### src/rtl/toa_capture_if.sv
// rtl/toa_capture_if.sv - register port bundle between the I2C slave and toa_capture
//
// Purpose: groups the byte-wide register access signals so the host side
// (master) and the capture engine (slave) connect through one port.
//
// Signals:
//   addr        6  register address
//   write       1  one-cycle write strobe
//   write_data  8  write data
//   read        1  read strobe (reads have no side effects)
//   read_data   8  combinational read data from the engine

interface toa_capture_if;
  logic [5:0] addr;
  logic       write;
  logic [7:0] write_data;
  logic       read;
  logic [7:0] read_data;

  modport master (
    output addr,
    output write,
    output write_data,
    output read,
    input  read_data
  );

  modport slave (
    input  addr,
    input  write,
    input  write_data,
    input  read,
    output read_data
  );
endinterface

### src/rtl/toa_capture.sv
// rtl/toa_capture.sv - multi-channel time-of-arrival capture engine
//
// Purpose: conditions NCH microphone comparator inputs, starts a shared
// prescaled timebase on the first enabled arrival, latches one timestamp per
// channel and finishes on all-hit, timeout or timebase saturation.
//
// Parameters:
//   NCH       channel count (1..8)
//   CNT_W     timebase / timestamp width (9..16)
//   PRESCALE  clk cycles per timebase tick (>= 2)
//   FILT      consecutive high samples needed by the glitch filter (1..7)
//
// Ports:
//   clk       in   system clock (64 MHz)
//   reset_n   in   asynchronous active-low reset
//   mic       in   NCH raw asynchronous microphone/comparator inputs
//   bus       slave modport of toa_capture_if (addr/write/write_data/read/read_data)
//   done      out  high while the engine sits in DONE
//
// Build option: define TOA_GLITCH_FILTER_EN to insert the per-channel
// FILT-sample glitch filter between the synchroniser and the edge detector.
//
// Register map:
//   0x00 RO version 0x11
//   0x01 WO control {abort, arm}, self-clearing
//   0x02 RO status {4'b0, sat, tmo, state[1:0]}
//   0x03 RW enable mask
//   0x04 RO hit mask
//   0x05 RW timeout low byte, 0x06 RW timeout high byte
//   0x10+2i / 0x11+2i RO channel i stamp low/high

module toa_capture #(
  parameter int NCH      = 4,
  parameter int CNT_W    = 16,
  parameter int PRESCALE = 8,
  parameter int FILT     = 3
) (
  input  logic           clk,
  input  logic           reset_n,
  input  logic [NCH-1:0] mic,
  toa_capture_if.slave   bus,
  output logic           done
);

  localparam int         PW      = $clog2(PRESCALE);
  localparam logic [7:0] VERSION = 8'h11;

  typedef enum logic [1:0] {
    IDLE    = 2'd0,
    ARMED   = 2'd1,
    CAPTURE = 2'd2,
    DONE    = 2'd3
  } state_t;

  state_t           state;
  logic [NCH-1:0]   sync1, sync2;
  logic [NCH-1:0]   filt;
  logic [NCH-1:0]   prev;
  logic [NCH-1:0]   rise;
  logic [NCH-1:0]   cap_rise;
  logic [NCH-1:0]   hit;
  logic [NCH-1:0]   en;
  logic [CNT_W-1:0] tb;
  logic [CNT_W-1:0] tb_next;
  logic [CNT_W-1:0] timeout;
  logic [CNT_W-1:0] stamp [NCH];
  logic [PW-1:0]    pre;
  logic             pre_tick;
  logic             tb_max;
  logic             sat, tmo;
  logic             term_all, term_tmo, term_sat, term_any;
  logic             ctl_wr, arm, abort;
  logic [15:0]      to_ext, to_wr_lo, to_wr_hi;
  logic             unused_read;

  assign unused_read = bus.read;

  // ---------------------------------------------------------------------------
  // Input conditioning: 2-flop synchroniser and edge-detect history.
  // The history register follows the filtered level every cycle, so a line
  // that is already high when arm lands can never produce a rising edge.
  // ---------------------------------------------------------------------------
  always_ff @(posedge clk or negedge reset_n) begin
    if (!reset_n) begin
      sync1 <= '0;
      sync2 <= '0;
      prev  <= '0;
    end else begin
      sync1 <= mic;
      sync2 <= sync1;
      prev  <= filt;
    end
  end

`ifdef TOA_GLITCH_FILTER_EN
  // Per-channel saturating run-length counter: the filtered level goes high on
  // the FILT-th consecutive high sample and drops on any low sample.
  logic [2:0] flt_cnt [NCH];

  always_ff @(posedge clk or negedge reset_n) begin
    if (!reset_n) begin
      filt <= '0;
      for (int i = 0; i < NCH; i++) begin
        flt_cnt[i] <= 3'd0;
      end
    end else begin
      for (int i = 0; i < NCH; i++) begin
        if (!sync2[i]) begin
          flt_cnt[i] <= 3'd0;
          filt[i]    <= 1'b0;
        end else begin
          if (flt_cnt[i] < 3'(FILT)) begin
            flt_cnt[i] <= flt_cnt[i] + 3'd1;
          end
          filt[i] <= (flt_cnt[i] >= 3'(FILT - 1));
        end
      end
    end
  end
`else
  localparam int unused_filt = FILT;

  assign filt = sync2;
`endif

  assign rise     = filt & ~prev & en;
  assign cap_rise = rise & ~hit;

  // ---------------------------------------------------------------------------
  // Timebase helpers. The prescaler restarts at 0 on CAPTURE entry, so the
  // first tick lands exactly PRESCALE cycles after entry.
  // ---------------------------------------------------------------------------
  assign pre_tick = (pre == PW'(PRESCALE - 1));
  assign tb_max   = &tb;
  assign tb_next  = (pre_tick && !tb_max) ? tb + CNT_W'(1) : tb;

  // Termination looks only at registered values, so done follows the final
  // hit or limit condition by one cycle.
  assign term_all = (hit == en);
  assign term_tmo = (timeout != '0) && (tb == timeout);
  assign term_sat = tb_max;
  assign term_any = term_all || term_tmo || term_sat;

  // ---------------------------------------------------------------------------
  // Write decode. Abort beats arm when both bits arrive in one write.
  // ---------------------------------------------------------------------------
  always_comb begin
    ctl_wr   = bus.write && (bus.addr == 6'h01);
    abort    = ctl_wr && bus.write_data[1];
    arm      = ctl_wr && bus.write_data[0] && !bus.write_data[1];
    to_ext   = 16'(timeout);
    to_wr_lo = {to_ext[15:8], bus.write_data};
    to_wr_hi = {bus.write_data, to_ext[7:0]};
  end

  // ---------------------------------------------------------------------------
  // Control FSM, timebase, hit mask, stamps and configuration registers.
  // ---------------------------------------------------------------------------
  always_ff @(posedge clk or negedge reset_n) begin
    if (!reset_n) begin
      state   <= IDLE;
      done    <= 1'b0;
      hit     <= '0;
      en      <= '1;
      timeout <= '0;
      tb      <= '0;
      pre     <= '0;
      sat     <= 1'b0;
      tmo     <= 1'b0;
      for (int i = 0; i < NCH; i++) begin
        stamp[i] <= '0;
      end
    end else begin
      if (bus.write && (bus.addr == 6'h03)) begin
        en <= bus.write_data[NCH-1:0];
      end
      if (bus.write && (bus.addr == 6'h05)) begin
        timeout <= to_wr_lo[CNT_W-1:0];
      end
      if (bus.write && (bus.addr == 6'h06)) begin
        timeout <= to_wr_hi[CNT_W-1:0];
      end

      if (abort) begin
        // Stamps are deliberately kept so the host can inspect a partial run.
        state <= IDLE;
        done  <= 1'b0;
        hit   <= '0;
      end else begin
        case (state)
          IDLE, DONE: begin
            if (arm) begin
              state <= ARMED;
              done  <= 1'b0;
              hit   <= '0;
              tb    <= '0;
              pre   <= '0;
              sat   <= 1'b0;
              tmo   <= 1'b0;
              for (int i = 0; i < NCH; i++) begin
                stamp[i] <= '0;
              end
            end
          end

          ARMED: begin
            if (|rise) begin
              state <= CAPTURE;
              tb    <= '0;
              pre   <= '0;
              hit   <= rise;
              for (int i = 0; i < NCH; i++) begin
                if (rise[i]) begin
                  stamp[i] <= '0;
                end
              end
            end
          end

          CAPTURE: begin
            pre <= pre_tick ? '0 : pre + PW'(1);
            tb  <= tb_next;
            hit <= hit | cap_rise;
            // A channel stamps with the timebase value of the cycle its edge
            // is registered in, i.e. floor(cycles since entry / PRESCALE).
            for (int i = 0; i < NCH; i++) begin
              if (cap_rise[i]) begin
                stamp[i] <= tb_next;
              end else if (term_any && !hit[i]) begin
                stamp[i] <= '1;
              end
            end
            if (term_any) begin
              state <= DONE;
              done  <= 1'b1;
              tmo   <= term_tmo;
              sat   <= term_sat;
            end
          end

          default: state <= IDLE;
        endcase
      end
    end
  end

  // ---------------------------------------------------------------------------
  // Read mux (combinational, side-effect free). Stamps are zero-extended to
  // 16 bits so narrow builds still present a full low/high byte pair.
  // ---------------------------------------------------------------------------
  logic [15:0] s16;

  always_comb begin
    bus.read_data = 8'h00;
    s16           = 16'h0000;
    case (bus.addr)
      6'h00:   bus.read_data = VERSION;
      6'h02:   bus.read_data = {4'b0000, sat, tmo, state};
      6'h03:   bus.read_data = 8'(en);
      6'h04:   bus.read_data = 8'(hit);
      6'h05:   bus.read_data = to_ext[7:0];
      6'h06:   bus.read_data = to_ext[15:8];
      default: begin
        for (int i = 0; i < NCH; i++) begin
          if (bus.addr == 6'(16 + 2 * i)) begin
            s16           = 16'(stamp[i]);
            bus.read_data = s16[7:0];
          end else if (bus.addr == 6'(17 + 2 * i)) begin
            s16           = 16'(stamp[i]);
            bus.read_data = s16[15:8];
          end
        end
      end
    endcase
  end

endmodule

### src/flat_wrapper.sv
// flat-port wrapper written by rule: the top's interface ports become plain ports
module toa_capture_flat 
#(
  parameter int NCH      = 4,
  parameter int CNT_W    = 16,
  parameter int PRESCALE = 8,
  parameter int FILT     = 3
)
  (clk, reset_n, mic, done, bus_addr, bus_write, bus_write_data, bus_read, bus_read_data);
  toa_capture_if bus_i ();
  input  logic clk;
  input  logic reset_n;
  input  logic [NCH-1:0] mic;
  output logic done;
  input wire logic [$bits(bus_i.addr)-1:0] bus_addr;
  input wire logic [$bits(bus_i.write)-1:0] bus_write;
  input wire logic [$bits(bus_i.write_data)-1:0] bus_write_data;
  input wire logic [$bits(bus_i.read)-1:0] bus_read;
  output wire logic [$bits(bus_i.read_data)-1:0] bus_read_data;
  assign bus_i.addr = bus_addr;
  assign bus_i.write = bus_write;
  assign bus_i.write_data = bus_write_data;
  assign bus_i.read = bus_read;
  assign bus_read_data = bus_i.read_data;
  toa_capture #(.NCH(NCH), .CNT_W(CNT_W), .PRESCALE(PRESCALE), .FILT(FILT)) u_core (.clk(clk), .reset_n(reset_n), .mic(mic), .bus(bus_i), .done(done));
endmodule
### config.mk
export PLATFORM = asap7
export DESIGN_NAME = toa_capture_flat
export DESIGN_NICKNAME = d
export VERILOG_FILES = /design/src/rtl/toa_capture_if.sv /design/src/rtl/toa_capture.sv /design/src/flat_wrapper.sv
export SDC_FILE = /design/constraint.sdc
export NUM_CORES = 1
export LEC_CHECK = 0
export BUFFER_PORTS_ARGS = -buffer_cell BUFx2_ASAP7_75t_R
export CORE_UTILIZATION = 30
export CORNER = WC
export CTS_BUF_LIST = BUFx16f_ASAP7_75t_R
export DETAILED_ROUTE_END_ITERATION = 7
export PLACE_DENSITY = 0.54
export SYNTH_ARGS = -nofsm -noshare
export SYNTH_HDL_FRONTEND = slang
export SYNTH_SLANG_ARGS = --single-unit
### constraint.sdc
# times in ps, capacitances in fF
create_clock -name clk -period 610 [get_ports clk]
set_input_delay 0 -clock clk [delete_from_list [all_inputs] [get_ports clk]]
set_output_delay 0 -clock clk [all_outputs]
set_load 1 [all_outputs]
==> flow_summary.yaml, run 1 <==
critical_path:
  ff2ff_path_depth: 7
  worstSetupEndpointType: "register"
  worstPathMaxFanout: 16
  cpPeakStageDelay_ps: 112
  r2r-start: "u_core.tb[7]"
  path_class: "register to register"
  cp_slowest_cell: "OR4x2"
  cp.arrival_ps: 631
  rr_endpoint: "u_core.stamp[12]"
  start_kind: "register"
  path_buf_inv: 0
  worstPathRequired_ps: 655
  reg2reg_slack_ps: 24
  path_delay_family: "simple AND/OR/NAND/NOR gates"
  crit_chain: "XOR2x1 > OR4x1 > OR5x1 > OA31x2 > OR4x2 > AND3x2 > AOI21x1"
sta:
  relSlewSlack_pct: 25.0
  worstMarginPinSlew_ps: 240
  min_period_ps: 586
  rsz0062_at_grt: "no"
  setup_viol: 0
  fmax_ghz: 1.71
  hold_viol: 0
  whs_ps: 4.19
  post-route-period-util_pct: 96.1
  fin_skew_ps: 9.99
  postLayoutSetupSlackWorst_ps: 23.9
  drv_slew: 0
  setup_tns_ps: 0
routing:
  postRouteAntennaNets: 0
  drcViolationCount: 0
  drt-vias-per-instance: 7.43
  via_count: 7641
  m4_length_um: 188
  dr.pass1.iters: 4
  wl_m2_um: 1120
  wirelength_um: 2620
  drt_iter0_markers: 263
  routedWlPerCell_um: 2.54
  wl_m3_um: 1260
power:
  power_frac_comb_pct: 45.1
  p_int_w: 0.000683
  p_switching_w: 0.000428
  clockPowerShare_pct: 22.4
  worst_ir_drop_vdd_mv: 3.11
  p_seq_share_pct: 32.4
  p_sw_share_pct: 38.5
  p_leak_nw: 1210
  power_density_mw_per_mm2: 9030
clocking:
  cts_buffer_depth: 2
  clkTransAtPathRegs_ps: 17
  cts_tree: "built"
  cts_htree_levels: 4
  numCtsBuffers: 17
  cts_sinks: 124
  clock_latency_ps: 86
  cts_root_buf: "BUFx16f"
die:
  die_x_um: 20.3
  die_h_um: 20.3
  pin_count: 31
  coreArea_um2: 331
  initial_core_util_pct: 30.5
  rows: 67
  dieArea_um2: 414
global_route:
  grt_max_degree: 64
  grt.overflow.total: 0
  grt_pass1_wl_um: 3930
  grt_pass1_vias: 6519
  track_usage_pct: 7.86
placement:
  gp_congestion: 0.583
  pre_cts_ws_ps: 34.1
  dp_hpwl_um: 1880
  io_buffers: 29
logic_synthesis:
  synth_seq_cells: 124
  synth.area.top_cells: "DFFASRHQNx1, AOI21x1, AND3x1"
  avgSynthCellArea_um2: 0.155
  async_flop_share_pct: 100
  synth_top_area_cell: "DFFASRHQNx1"
  netlist_area_um2: 101
  synth_top_area_share_pct: 46.5
  yosys_warnings: 1
  synth_cells: 652
  synthFlopType: "DFFASRHQNx1"
  ys_seq_area_share_pct: 46.5
  synth.distinct_cells: 44
min_path:
  hold_depth: 4
  min_path_type: "primary input to register"
  holdCritStartpoint: "bus_write_data[3]"
  min_to: "u_core.timeout[3]"
layout:
  layout_common_cells: "DFFASRHQNx1, TIEHIx1, BUFx2"
  syn2layout_area_growth_pct: 22.0
  final_layout_size_suffix_gt1_share_pct: 30.7
  diodes: 0
  nNetsFinal: 904
flow_run:
  maxCapViolations: 0
outcome:
  outcome: "complete, no violations"
-- per-stage QoR --
stage               total power, W  util (%)  area [µm²]  std cells
floorplan                 0.000777         -         106        775
global placement          0.000854      34.2         113        951
detailed placement        0.000859      34.2         113        951
CTS                        0.00111      37.2         123       1029
global route               0.00115      37.2         123       1029
finish                     0.00111      37.2         123       1029
-- cells in the mapped netlist (all sizes together) (2+ instances only) --
cell         n
AO221        3
OR5          2
INV         46
OAI21        9
AOI211       3
AOI22       16
XNOR2       14
AOI21       60
OA21        16
AND4        10
XOR2        13
OR3         27
NOR2        31
NOR3         2
OA211       12
AO21        42
DFFASRHQN  124
AND3        61
BUF         29
OR2         12
OAI22       19
OA22        11
OA222        8
NAND2       36
AND2        25
AND5         2
OR4         14
-- per-layer routing --
metal	GRT usage, %	up-vias	share of wire, %
M7	0	-	0
M4	1.58	42	7.2
M6	0	0	0
M3	15.2	399	48
M2	20.0	4527	43
M5	1.63	0	1.6
M1	-	2673	-
-- how the worst max path moves through the flow --
stage                             from               end  slack (ps)  cells after the start
after floorplan           u_core.tb[7]  u_core.stamp[11]          53                      8
after global placement    u_core.tb[7]   u_core.stamp[5]          36                      7
after detailed placement  u_core.tb[7]   u_core.stamp[8]          34                      7
after CTS                 u_core.tb[7]  u_core.stamp[11]          26                      7
after global routing      u_core.tb[7]  u_core.stamp[12]          12                      7
final                     u_core.tb[7]  u_core.stamp[12]          24                      7
-- state kept, by name (all words and copies together), names as in the netlist --
name / flops
u_core.sat: 1
u_core.stamp: 64
u_core.prev: 4
u_core.done: 1
u_core.pre: 3
u_core.hit: 4
u_core.filt: 4
u_core.sync1: 4
u_core.en: 4
u_core.tmo: 1
u_core.state: 2
u_core.timeout: 16
u_core.tb: 16
-- worst min-delay path, cell delays in order --
cell and delay, ps:
BUFx2 23, BUFx2 26, BUFx2 30, AO21x1 31
-- power groups by stage --
| stage | Clock, W | Sequential (W) | Combinational, W |
|---|---|---|---|
| 2_1_floorplan | 0 | 0.000358 | 0.000418 |
| 3_3_place_gp | 0 | 0.000363 | 0.000492 |
| 3_5_place_dp | 0 | 0.000362 | 0.000498 |
| 4_1_cts | 0.000251 | 0.000361 | 0.000502 |
| 5_1_grt | 0.000259 | 0.000366 | 0.000528 |
| 6_report | 0.000249 | 0.000361 | 0.000502 |
-- layout make-up --
class | instances | area [µm²]
Fill cell | 1664 | 208
Multi-Input combinational cell | 452 | 49.4
Sequential cell | 124 | 47.0
Timing Repair Buffer | 117 | 8.92
Clock buffer | 17 | 5.45
Tie cell | 124 | 5.42
Tap cell | 134 | 3.91
Inverter | 46 | 2.01
Clock inverter | 15 | 1.05
-- cells by family (layout without fill, tap and decap cells) --
| group | Yosys count | count (layout) | share of synthesized area [%] |
|---|---|---|---|
| and+or+nand+nor | 223 | 223 | 20.5 |
| AOI/OAI and AO/OA | 202 | 202 | 24.1 |
| DFF | 124 | 124 | 46.5 |
| buffers and inverters | 75 | 195 | 4.49 |
| xor gates and xnor gates | 27 | 27 | 4.30 |
| other | 1 | 124 | 0.0433 |
-- repair_timing --
action | 4_1_cts | 5_1_grt
endpoints found under the setup margin | 0 | 0
endpoints found under the hold margin | 91 | 0
hold buffers | 46 | 0
setup buffers | 0 | 0
(Power assumes the default switching activity.)
==> inputs of run 2 (changes only) <==
- CORE_ASPECT_RATIO: unset -> 0.75
- TNS_END_PERCENT: unset -> 20
==> run 2 against run 1 <==
Against the previous run:
- combinational power hardly changed
- first-iteration DRC count is 24% lower
- critical path type unchanged
- global-route usage is 0.21 points higher
- clock skew is 2.7 ps lower
- non-clock buffer count is 1 higher
- sequential cell count stayed put
- clock power is 3% lower
- die area is 0.19% higher
- cell count is 1.8% lower
- via count is 0.12% higher
==> flow_summary.yaml, run 2 (synthesis results as in run 1) <==
critical_path:
  cp.arrival_ps: 616
  start_kind: "register"
  rr_endpoint: "u_core.stamp[8]"
  r2r-start: "u_core.tb[4]"
  worstPathRequired_ps: 655
  path_class: "register to register"
  worstPathMaxFanout: 16
  ff2ff_path_depth: 7
  reg2reg_slack_ps: 39
  worstSetupEndpointType: "register"
placement:
  dp_cells: 934
  gp_congestion: 0.595
  dp_hpwl_um: 1920
  io_buffers: 29
sta:
  setup_tns_ps: 0
  hold_viol: 0
  rsz0062_at_grt: "no"
  drv_slew: 0
  fmax_ghz: 1.75
  post-route-period-util_pct: 93.6
  setup_viol: 0
  worstMarginPinSlew_ps: 238
  relSlewSlack_pct: 25.6
  fin_skew_ps: 7.29
  min_period_ps: 571
layout:
  largest_reg_flops: 64
  syn2layout_area_growth_pct: 21.1
  top_regs: "u_core.stamp x64, u_core.tb x16, u_core.timeout x16"
  fin_util_pct: 37.0
  regMostFlops: "u_core.stamp"
  fin_cells: 1010
  layout_common_cells: "DFFASRHQNx1, TIEHIx1, BUFx2"
  nNetsFinal: 905
  final_layout_size_suffix_gt1_share_pct: 30.5
  diodes: 0
die:
  initial_core_util_pct: 30.5
  rows: 58
  coreArea_um2: 331
  pin_count: 31
  die_h_um: 17.9
  dieArea_um2: 415
  die_x_um: 23.2
clocking:
  numCtsBuffers: 17
  cts_tree: "built"
  cts_buffer_depth: 2
  cts_sinks: 124
  cts_hold_buf: 46
  clkTransAtPathRegs_ps: 15
  post-cts-setup-buffer-count: 0
  cts_root_buf: "BUFx16f"
  cts_htree_levels: 4
  clock_latency_ps: 84
min_path:
  min_to: "u_core.en[1]"
  holdCritStartpoint: "bus_write_data[1]"
  min_path_type: "primary input to register"
  hold_depth: 3
power:
  p_leak_nw: 1200
  worst_ir_drop_vdd_mv: 3.65
  power_density_mw_per_mm2: 9040
  total_power_w: 0.00111
flow_run:
  maxCapViolations: 0
routing:
  drt_iter0_markers: 201
  routedWlPerCell_um: 2.68
  dr.pass1.iters: 4
  wirelength_um: 2710
  drcViolationCount: 0
  via_count: 7650
  postRouteAntennaNets: 0
  drt-vias-per-instance: 7.57
outcome:
  outcome: "complete, no violations"
global_route:
  track_usage_pct: 8.07
  grt_pass1_wl_um: 3990
  grt.overflow.total: 0
  grt_pass1_vias: 6509
  grt_max_degree: 55
[run 2: cell count changes in the layout (fill, tap and decap cells not counted), sizes merged]
cell  change
BUF       +1
INV       -2
[run 2: how the worst max path moves through the flow]
| stage | start | end | slack (ps) | cells past startpoint |
|---|---|---|---|---|
| 6_report | u_core.tb[4] | u_core.stamp[8] | 39 | 7 |
| 3_5_place_dp | u_core.tb[4] | u_core.stamp[5] | 40 | 7 |
| 2_1_floorplan | u_core.tb[7] | u_core.stamp[11] | 53 | 8 |
| 5_1_grt | u_core.tb[7] | u_core.stamp[11] | 23 | 7 |
| 3_3_place_gp | u_core.tb[4] | u_core.stamp[7] | 41 | 7 |
| 4_1_cts | u_core.tb[4] | u_core.stamp[5] | 34 | 7 |
[run 2: critical path, cell delays in order (launching register included)]
cell,delay [ps]
DFFASRHQNx1,111
XOR2x2,51
OR4x1,58
OR5x1,72
OA31x2,59
OR4x2,112
AND3x2,48
AOI21x1,17
[run 2: per-layer routing]
layer	wire length, µm	GRT usage, %	share of wire [%]
M3	1140	13.3	42
M4	301	2.76	11
M2	1210	22.1	45
M6	0	0	0
M5	52	1.89	1.9
M7	0	0	0
[run 2: through the flow]
| step | worst slack [ps] | cell area (µm²) | hold WS [ps] |
|---|---|---|---|
| after detailed placement | 39.7 | 113 | 6.94 |
| after global routing | 23.4 | 122 | 1.08 |
| after floorplan | 52.9 | 106 | -42.8 |
| final | 39.0 | 122 | 4.18 |
| after global placement | 41.1 | 113 | 6.86 |
| after CTS | 34.1 | 122 | 0.219 |
[run 2: where the power goes]
part           internal (W)  leakage [nW]  total [W]  switching, W
clock              0.000153           130   0.000241     0.0000879
sequential         0.000301           307   0.000360     0.0000592
combinational      0.000225           759   0.000504      0.000279
total              0.000678          1200    0.00111      0.000426
[run 2: cell type report]
| cell class | instances | area, µm² |
|---|---|---|
| clock buffer | 17 | 5.45 |
| clock inverter | 13 | 0.787 |
| fill | 1602 | 208 |
| inverter | 46 | 2.01 |
| multi-input combinational | 452 | 49.4 |
| sequential | 124 | 47.0 |
| tap | 116 | 3.38 |
| tie | 124 | 5.42 |
| timing repair buffer | 118 | 8.85 |
==> inputs of run 3 (changes only) <==
- CORE_UTILIZATION: 30 -> 60
- MAX_ROUTING_LAYER: unset -> M5
- PLACE_DENSITY: 0.54 -> 0.77
==> run 3 against run 2 <==
Against the previous run:
- clock skew rose by 2.3 ps
- via count rose by 1.5%
- critical path type unchanged
- combinational power fell by 2%
- highest routed layer unchanged
- largest cell class unchanged
- clock power rose by 8%
- first-iteration DRC count rose by 19%
- sequential power rose by 1%
- utilization rose by 36 points
- clock-buffer cell count did not move
==> flow_summary.yaml, run 3 (synthesis results as in run 1) <==
placement:
  gp_congestion: 0.692
  dp_cells: 893
  dp_hpwl_um: 1810
  pre_cts_ws_ps: 19.2
  io_buffers: 29
routing:
  routedWlPerCell_um: 2.56
  m4_length_um: 424
  drcViolationCount: 0
  wirelength_um: 2460
  postRouteAntennaNets: 0
  wl_m2_um: 838
  drt-vias-per-instance: 8.07
  wl_m3_um: 1160
  dr.pass1.iters: 4
  highest_layer: "M5"
  via_count: 7767
  drt_iter0_markers: 240
critical_path:
  cp.arrival_ps: 640
  reg2reg_slack_ps: 13
  rr_endpoint: "u_core.stamp[56]"
  r2r-start: "u_core.tb[7]"
  worstPathRequired_ps: 654
  worstPathMaxFanout: 15
  worstSetupEndpointType: "register"
  path_class: "register to register"
  ff2ff_path_depth: 7
  start_kind: "register"
clocking:
  cts_buffer_depth: 2
  post-cts-setup-buffer-count: 0
  cts_sinks: 124
  clock_latency_ps: 85
  cts_hold_buf: 37
  numCtsBuffers: 17
  cts_tree: "built"
  cts_root_buf: "BUFx16f"
  cts_htree_levels: 4
  clkTransAtPathRegs_ps: 17
min_path:
  min_path_type: "primary input to asynchronous set/reset pin"
power:
  power_density_mw_per_mm2: 9260
  p_leak_nw: 1190
  worst_ir_drop_vdd_mv: 4.47
global_route:
  track_usage_pct: 17.7
  grt_pass1_vias: 6799
  grt_max_degree: 51
  grt.overflow.total: 0
  grt_pass1_wl_um: 3780
layout:
  fin_cells: 962
  final_layout_size_suffix_gt1_share_pct: 29.8
  regMostFlops: "u_core.stamp"
  top_regs: "u_core.stamp x64, u_core.tb x16, u_core.timeout x16"
  diodes: 0
  layout_common_cells: "DFFASRHQNx1, TIEHIx1, BUFx2"
  largest_reg_flops: 64
  nNetsFinal: 889
  syn2layout_area_growth_pct: 19.8
  fin_util_pct: 73.3
die:
  die_x_um: 17.0
  coreArea_um2: 165
  initial_core_util_pct: 61.2
  die_h_um: 13.2
  dieArea_um2: 225
  pin_count: 31
  rows: 41
sta:
  worstMarginPinSlew_ps: 223
  min_period_ps: 597
  relSlewSlack_pct: 30.4
  postLayoutSetupSlackWorst_ps: 13.4
  fmax_ghz: 1.68
  post-route-period-util_pct: 97.8
  fin_skew_ps: 9.64
  setup_tns_ps: 0
  rsz0062_at_grt: "no"
  hold_viol: 0
  setup_viol: 0
  drv_slew: 0
flow_run:
  maxCapViolations: 0
outcome:
  outcome: "complete, no violations"
-- run 3: changes by cell type in the layout (fill, tap and decap cells not counted), sizes merged --
cell     before  now
CKINVDC       0    1
INV          59   60
BUF         135  119
-- run 3: routing by layer --
layer | global-route usage (%) | vias to the layer above
M5 | 2.21 | 0
M3 | 25.2 | 793
M7 | - | -
M6 | - | 0
M2 | 35.4 | 4277
M1 | - | 2643
M4 | 4.54 | 54
-- run 3: critical path, cell delays in order, from the launching register on --
cell and delay (ps):
DFFASRHQNx1 124, XOR2x1 54, OR4x1 60, OR5x1 78, OA31x2 59, OR3x1 105
AND3x1 52, AOI21x1 22
-- run 3: worst max path at each step --
stage / startpoint / slack, ps / depth (start not counted) / endpoint
2_1_floorplan: u_core.tb[7] / 53 / 8 / u_core.stamp[11]
3_3_place_gp: u_core.tb[7] / 31 / 7 / u_core.stamp[61]
3_5_place_dp: u_core.tb[7] / 19 / 7 / u_core.stamp[55]
4_1_cts: u_core.tb[7] / 18 / 7 / u_core.stamp[56]
5_1_grt: u_core.tb[7] / 3 / 7 / u_core.stamp[56]
6_report: u_core.tb[7] / 13 / 7 / u_core.stamp[56]
-- run 3: metrics by stage --
step,hold slack [ps],power [W],instance area [µm²]
after floorplan,-42.8,0.000777,106
after global placement,6.78,0.000838,111
after detailed placement,6.89,0.000851,111
after CTS,0.151,0.00111,121
after global routing,1.55,0.00115,121
final,0.158,0.00112,121
-- run 3: cell type report --
cell class              count  area, µm²
clock buffers              17       5.45
repair buffers            102       7.64
fillers                   767       44.0
flip-flops and latches    124       47.0
multi-input cells         452       49.4
inverters                  46       2.01
tie cells                 124       5.42
clock inverters            15       1.65
well taps                  82       2.39
-- run 3: power breakdown --
| part | switching (W) | leakage [nW] | internal [W] |
|---|---|---|---|
| sequential | 0.0000634 | 307 | 0.000301 |
| combinational | 0.000274 | 740 | 0.000221 |
| clock | 0.0000998 | 144 | 0.000160 |
| total | 0.000438 | 1190 | 0.000682 |
